File: src/rtl/imem_pkg.sv
// Shared types and constants for the instruction-memory responder.
// Optional feature macro: IMEM_PARITY_EN (adds one even-parity bit per stored word).
package imem_pkg;

    localparam int DEF_ADDR_W  = 8;
    localparam int DEF_INSTR_W = 9;

`ifdef IMEM_PARITY_EN
    localparam int PAR_W = 1;
`else
    localparam int PAR_W = 0;
`endif

    typedef enum logic {
        S_LOAD = 1'b0,
        S_RUN  = 1'b1
    } state_t;

    typedef struct packed {
        logic                  valid;
        logic [DEF_ADDR_W-1:0] pc;
    } stage_t;

    // Even parity: the stored bit makes the total number of ones even.
    function automatic logic even_parity(input logic [DEF_INSTR_W-1:0] data);
        return ^data;
    endfunction

endpackage

File: src/rtl/imem_ram.sv
// Single-port program RAM: written during program load, read synchronously while running.
// The word width includes the parity bit when IMEM_PARITY_EN is defined (chosen by the parent).
module imem_ram #(
    parameter int ADDR_W = 8,
    parameter int DATA_W = 9
) (
    input  logic              clk,
    input  logic              rst_n,
    input  logic              we,
    input  logic              re,
    input  logic [ADDR_W-1:0] addr,
    input  logic [DATA_W-1:0] wdata,
    output logic [DATA_W-1:0] rdata
);

    logic [DATA_W-1:0] mem [2**ADDR_W];

    // Storage array is deliberately not reset so the program survives a reset.
    always_ff @(posedge clk) begin
        if (we) begin
            mem[addr] <= wdata;
        end
    end

    // Read register only updates on an accepted fetch so it holds during stalls.
    always_ff @(posedge clk or negedge rst_n) begin
        if (!rst_n) begin
            rdata <= '0;
        end else if (re) begin
            rdata <= mem[addr];
        end
    end

endmodule

File: src/rtl/imem_responder.sv
// Instruction-memory responder: LOAD/RUN control, fixed-latency fetch pipeline,
// stall hold and branch flush. Optional macro: IMEM_PARITY_EN (sticky parity check).
module imem_responder
    import imem_pkg::*;
#(
    parameter int ADDR_W  = DEF_ADDR_W,
    parameter int INSTR_W = DEF_INSTR_W,
    parameter int LAT     = 2
) (
    input  logic               f_clk,
    input  logic               rst_n,
    input  logic               req_i,
    input  logic [ADDR_W-1:0]  pc_i,
    output logic               ready_o,
    input  logic               flush_i,
    input  logic               stall_i,
    output logic               instr_valid_o,
    output logic [INSTR_W-1:0] instr_o,
    output logic [ADDR_W-1:0]  instr_pc_o,
    input  logic               ld_en_i,
    input  logic [ADDR_W-1:0]  ld_addr_i,
    input  logic [INSTR_W-1:0] ld_data_i,
    input  logic               ld_done_i,
    output logic               run_o,
    output logic               parity_err_o
);

    localparam int RAM_W = INSTR_W + PAR_W;

    state_t             state;
    state_t             next_state;
    logic               accept;
    logic               ram_we;
    logic [ADDR_W-1:0]  ram_addr;
    logic [RAM_W-1:0]   ram_wdata;
    logic [RAM_W-1:0]   ram_rdata;
    logic [RAM_W-1:0]   out_data;
    stage_t             stg [LAT];

    // State register; only reset brings the block back to LOAD.
    always_ff @(posedge f_clk or negedge rst_n) begin
        if (!rst_n) begin
            state <= S_LOAD;
        end else begin
            state <= next_state;
        end
    end

    // Next-state logic: end of program load moves to RUN, RUN is terminal.
    always_comb begin
        next_state = state;
        if (state == S_LOAD && ld_done_i) begin
            next_state = S_RUN;
        end
    end

    assign run_o    = (state == S_RUN);
    assign ready_o  = run_o && !stall_i;
    assign accept   = req_i && ready_o;
    assign ram_we   = (state == S_LOAD) && ld_en_i;
    assign ram_addr = run_o ? pc_i : ld_addr_i;

`ifdef IMEM_PARITY_EN
    assign ram_wdata = {even_parity(ld_data_i), ld_data_i};
`else
    assign ram_wdata = ld_data_i;
`endif

    imem_ram #(
        .ADDR_W (ADDR_W),
        .DATA_W (RAM_W)
    ) u_ram (
        .clk   (f_clk),
        .rst_n (rst_n),
        .we    (ram_we),
        .re    (accept),
        .addr  (ram_addr),
        .wdata (ram_wdata),
        .rdata (ram_rdata)
    );

    // Valid/pc pipeline: flush kills everything in flight but still admits the branch target.
    always_ff @(posedge f_clk or negedge rst_n) begin
        if (!rst_n) begin
            for (int k = 0; k < LAT; k++) begin
                stg[k] <= '0;
            end
        end else if (flush_i) begin
            stg[0].valid <= accept;
            if (accept) begin
                stg[0].pc <= pc_i;
            end
            for (int k = 1; k < LAT; k++) begin
                stg[k].valid <= 1'b0;
            end
        end else if (!stall_i) begin
            stg[0].valid <= accept;
            if (accept) begin
                stg[0].pc <= pc_i;
            end
            for (int k = 1; k < LAT; k++) begin
                stg[k] <= stg[k-1];
            end
        end
    end

    if (LAT == 1) begin : g_nodly
        assign out_data = ram_rdata;
    end else begin : g_dly
        logic [RAM_W-1:0] dly [1:LAT-1];

        // Data delay line behind the RAM read register; frozen while stalled.
        always_ff @(posedge f_clk or negedge rst_n) begin
            if (!rst_n) begin
                for (int k = 1; k < LAT; k++) begin
                    dly[k] <= '0;
                end
            end else if (!stall_i) begin
                dly[1] <= ram_rdata;
                for (int k = 2; k < LAT; k++) begin
                    dly[k] <= dly[k-1];
                end
            end
        end

        assign out_data = dly[LAT-1];
    end

    assign instr_valid_o = stg[LAT-1].valid;
    assign instr_pc_o    = stg[LAT-1].pc;
    assign instr_o       = out_data[INSTR_W-1:0];

`ifdef IMEM_PARITY_EN
    logic par_bad;
    logic par_sticky;

    assign par_bad = stg[LAT-1].valid &&
                     (even_parity(out_data[INSTR_W-1:0]) != out_data[INSTR_W]);

    // Sticky error flag; the live term lets the flag show in the same cycle as the bad word.
    always_ff @(posedge f_clk or negedge rst_n) begin
        if (!rst_n) begin
            par_sticky <= 1'b0;
        end else if (par_bad) begin
            par_sticky <= 1'b1;
        end
    end

    assign parity_err_o = par_sticky | par_bad;
`else
    assign parity_err_o = 1'b0;
`endif

endmodule
File: config.mk
export PLATFORM = ihp-sg13g2
export DESIGN_NAME = imem_responder
export DESIGN_NICKNAME = d
export VERILOG_FILES = /design/src/rtl/imem_pkg.sv /design/src/rtl/imem_ram.sv /design/src/rtl/imem_responder.sv
export SDC_FILE = /design/constraint.sdc
export NUM_CORES = 2
export LEC_CHECK = 0
export ABC_AREA = 1
export BUFFER_PORTS_ARGS = -buffer_cell sg13g2_buf_4
export CELL_PAD_IN_SITES_DETAIL_PLACEMENT = 0
export CELL_PAD_IN_SITES_GLOBAL_PLACEMENT = 1
export CORE_MARGIN = 20
export CORE_UTILIZATION = 25
export DETAILED_ROUTE_END_ITERATION = 8
export GPL_TIMING_DRIVEN = 0
export PLACE_DENSITY_LB_ADDON = 0.2
export SETUP_SLACK_MARGIN = 0.05
export SYNTH_ARGS = -nofsm -noshare
export SYNTH_HDL_FRONTEND = slang
export SYNTH_SLANG_ARGS = --single-unit
File: constraint.sdc
create_clock -name f_clk -period 1.6 [get_ports f_clk]
set_input_delay 0.16 -clock f_clk [delete_from_list [all_inputs] [get_ports f_clk]]
set_output_delay 0.16 -clock f_clk [all_outputs]
set_load 0.005 [all_outputs]
---- Yosys cells after proc, flatten, opt, wreduce, memory -nomap -nowiden ----
Memory sizes are Yosys's and may differ from the RTL's. A register that Yosys moved wholly into a read port is not among the register bits.
Cells that the tools add are included.
cells by class
  muxes and demuxes ....................... 6
  bitwise operators ....................... 3
  reductions and logical operators ........ 7
  eq/ne operators ......................... 1
operators with widths
  operator                                       number
  18-bit two-way mux                             1
  8-bit two-way mux                              2
  10-bit two-way mux                             1
  1-bit logical AND                              4
  1-bit NOT                                      3
  1-bit zero test                                2
  1-bit two-way mux                              2
  2-bit inequality test (second input constant)  1
  2-bit AND reduction                            1
storage, ports and cells
  RAM bits ................................ 2304
  memories ................................ 1
  bits in registers ....................... 28
  bits of input ports ..................... 32
  word-level logic and storage cells ...... 24
memories
  name       depth  width  read ports  clocked after Yosys merged registers in  wr ports  line            source
  u_ram.mem  256    9      1           1                                        1         imem_ram.sv:16  logic [DATA_W-1:0] mem [2**ADDR_W];

---- Depth between registers and ports, before layout ----
  depth after elaboration ................. 6
  depth in mapped cells ................... 22

---- Hierarchy ----
A second synthesis with hierarchy kept.
unflattened totals
  cell total of the unflattened synthesis .. 13422
  area total of the unflattened synthesis .. 216240.0 sq um
modules (own cells, without submodules)
  module          area an instance (sq um)  times used  seq. area each (sq um)  cells an instance
  imem_ram        213906.6                  1           113311.1                13300
  imem_responder  2333.3                    1           1371.7                  122

---- Least setup slack after synthesis ----
OpenSTA, ideal clock, no wires.
  kind .................................... register -> register
  start ................................... register state, in the netlist run_o
  end ..................................... register u_ram.rdata[8], read port of u_ram.mem
  path slack .............................. -0.072 ns
  stages on the path, launching flop included .. 21
  library setup time ...................... 0.120 ns
  arrival time ............................ 1.551 ns
  clock period less this slack ............ 1.672 ns
  cell sequence ........................... dfrbpq_1 -> buf_16 -> inv_8 -> buf_16 -> nand2_2 -> nand2_2 -> buf_16 -> nor2_2 -> buf_16 -> buf_16 -> buf_16 -> buf_16 -> buf_16 -> a22oi_1 -> a21oi_1 -> nor2_1 -> a21oi_1 -> nor2_1 -> nand2_1 -> nand2_2 -> a21oi_2
on the way
  cells in the longest elaborated chain, start to end .. 2
  elaborated cells between the ends (all ways) .. 3
  classes of those cells .................. mux: 1; reduce/logical: 2
RTL lines
  element                 line                  source
  from (decl)             imem_responder.sv:30  state_t state;
  from (signal assigned)  imem_responder.sv:45  state <= next_state;
  1-bit logical AND       imem_responder.sv:58  assign ready_o = run_o && !stall_i;
  1-bit logical AND       imem_responder.sv:59  assign accept = req_i && ready_o;
  to (decl)               imem_ram.sv:13        output logic [DATA_W-1:0] rdata
Several ways; a longest one is shown, not always the timed one.
A chain may end at the register's enable or synchronous reset.

---- Final worst setup path ----
  start ................................... register state, in the netlist run_o
  end ..................................... register u_ram.rdata[0], read port of u_ram.mem
The elaborated chain is that of the path after synthesis.

==> impl_metrics.tcl <==
set metrics [dict create \
    power.density_mw_per_mm2 527 \
    ys.flop_type "dfrbpq_1" \
    finalCriticalPeriod_ns 3.40 \
    grt_max_degree 17 \
    grt_pass1_wl_mm 1470 \
    p_leak_nw 38100 \
    crit_path_end_kind "flop" \
    syn_area_mm2 0.216 \
    ys_top_cells_by_area "dfrbpq_1 (53%), nand2_1 (16%), o21ai_1 (11%)" \
    cts_sinks 2341 \
    cts_buffers 362 \
    num_tap_cells 0 \
    yosysMostFrequentCell "nand2_1" \
    hold_viol 0 \
    setup_viol 2322 \
    yosys_register_bits 2341 \
    yosysWarnings 1 \
    core-area_mm2 0.861 \
    drt_iter0_drc 18300 \
    die_height_um 970 \
    drv_slew 0 \
    setup.worst_path.start "run_o$_DFFE_PN0P_" \
    fp.dieW_um 970 \
    dp.cells 16800 \
    cts.clk_slew.worst_paths_ns 0.03 \
    gp_congestion 0.523 \
    h-tree-depth 6 \
    yosysTopAreaCell "dfrbpq_1" \
    syn_avg_cell_area_um2 16.3 \
    tightest_slew_ns 1.18 \
    synth.distinct_cells 27 \
    ir_drop_v 0.0288 \
    start_util_pct 25.1 \
    multiInputGateArea_mm2 0.0765 \
    stdcell_count 17700 \
    fin_hold_ws_ns 0.226 \
    worstSetupPathType "reg2reg" \
    relSlewSlack_pct 52.8 \
    place_ws_ns -4.63 \
    required_ns 2.00 \
    die_area_mm2 0.941 \
    fmax_mhz 294 \
    hp-start "ld_data_i[2]" \
    drcViolationCount 0 \
    viasPerCell 6.76 \
    rr_startpoint "run_o$_DFFE_PN0P_" \
    cts_tree "done" \
    grt.total_usage_pct 16.2 \
    port_buffers 49 \
    layout-drive-gt1-share_pct 14.4 \
    dp_hpwl_mm 981 \
    fin_crit_sh_pct 213 \
    wire_per_inst_um 69.8 \
    grt_pass1_vias 103000 \
    vias 120000 \
    violations "fanout limit, setup timing" \
    cts_root_buf "buf_16" \
    final-seq-area_mm2 0.115 \
    startpoint_type "flop" \
    nets 17500 \
    antenna_left 0 \
    max_cap_viol_count 0 \
    layout_setup_ws_ns -1.80 \
    n_fill_cell 56800 \
    crit_arrival_ns 3.81 \
    routed_wl_mm 1240 \
    status "finished with violations" \
    rsz0062_at_grt "true" \
    rows 245 \
    synth_common_cells "nand2_1 (4702), o21ai_1 (2610), dfrbpq_1 (2341), nor2_1 (1255), buf_8 (660)" \
    synthToLayoutAreaGrowth_pct 28.5 \
    antenna_found_initial 270 \
    synth_top_area_share_pct 53.0 \
    ys_seq_area_share_pct 53.0 \
    drv_fanout 69 \
    io_pins 53 \
    skew_ns 0.0181 \
    hold_class "in2reg" \
    clk_path_buf_depth 4 \
    synthCells 13300 \
    clk-insertion-delay-late_ns 0.54 \
    overflow 0 \
    dr.pass1.iters 5 \
    cp_max_fo 10 \
]
## per-layer routing
layer | vias up | wire (um) | track usage, %
Metal5 | - | 22100 | 0.673
Metal4 | 968 | 148000 | 3.30
Metal3 | 8874 | 573000 | 27.8
Metal2 | 58900 | 493000 | 33.7
Metal1 | 51000 | - | -
## cell families after synthesis
family | synth area share, %
AOI/OAI and AO/OA | 13.0
and+or+nand+nor | 21.7
buffers and inverters | 12.2
other | 0.00671
muxes | 0.143
DFF | 53.0
## layout by cell type, fill, tap and decap left out
cell type,count
inv_16,2
a21o_1,4
dlygate4sd3_1,24
mux2_1,17
nor2_2,111
nor2_1,1185
buf_1,1125
buf_8,621
dfrbpq_2,1
nand3_1,128
nor2b_2,3
dfrbpq_1,2340
inv_4,6
nand2_2,378
a21oi_2,55
inv_2,3
buf_16,816
o21ai_1,2610
inv_8,3
a21oi_1,114
tielo,1
inv_1,327
tiehi,2304
buf_2,182
nor2b_1,13
antennanp,262
nand2_1,4497
a22oi_1,252
buf_4,331
nand2b_1,1
nor3_2,1
## state kept, by name, indices dropped and copies added (netlist names)
register / cells
instr_pc_o: 8
instr_valid_o: 1
instr_o: 9
u_ram.rdata: 9
run_o: 1
stg: 9
u_ram.mem: 2304
## cell type report
class	instances	share of cell area, %
Tie cell	2305	6.02
Buffer	1227	10.3
Antenna cell	262	0.513
Inverter	341	0.716
Multi-Input combinational cell	9369	27.5
Timing Repair Buffer	1482	7.30
Sequential cell	2341	41.3
Clock buffer	390	6.36
## power by group
part / internal, W / switching (W)
registers: 0.0794 / 0.0000744
clock network: 0.0354 / 0.0211
logic: 0.00239 / 0.00813
total: 0.117 / 0.0293
## critical path, stage by stage (launching register included)
cell,delay [ns]
dfrbpq_2,0.20
buf_16,0.09
inv_8,0.03
buf_16,0.07
nand2_2,0.03
nand2_2,0.05
buf_8,0.09
buf_1,0.08
nand2_1,0.06
buf_8,0.10
buf_16,0.08
buf_8,0.09
buf_2,0.44
o21ai_1,0.16
nor2_1,0.09
nor2_1,0.07
nor2_1,0.27
nand2_1,0.25
nand2_1,0.28
nand2_1,0.12
nor2b_2,0.14
nand2_1,0.10
nor2_2,0.25
a21oi_2,0.10
## worst paths after layout
path,endpoint,slack (ns),depth (start not counted)
min in group asynchronous,instr_o[8]$_DFFE_PN0N_,0.33,2
worst max register to register,u_ram.rdata[0]$_DFFE_PN0P_,-1.80,23
worst max-delay path,u_ram.rdata[0]$_DFFE_PN0P_,-1.80,23
max in group asynchronous,stg[13]$_DFFE_PN0P_,0.37,5
worst min register to register,u_ram.mem[210][5]$_DFFE_PP_,0.29,2
worst min-delay path,u_ram.mem[95][2]$_DFFE_PP_,0.23,4
## repair_timing
item | 4_1_cts | 5_1_grt
resized for setup | 876 | 429
endpoints found under the hold margin | 21 | 0
setup buffers | 145 | 82
setup endpoints to repair | 2323 | 2323
pin swaps | 100 | 118
hold buffers | 24 | 0
## per-stage QoR
stage	cell area (um^2)	power (W)	setup TNS [ns]	utilization, %
final	278000	0.147	-2353.57	32.3
after global routing	277000	0.148	-2801.75	32.2
after CTS	273000	0.145	-2739.75	31.6
after detailed placement	247000	0.0894	-5797.99	28.7
after global placement	238000	0.0879	-1575.24	27.6
after floorplan	237000	0.0828	-13.40	-
Note: power is estimated with default switching activity, not from simulation.
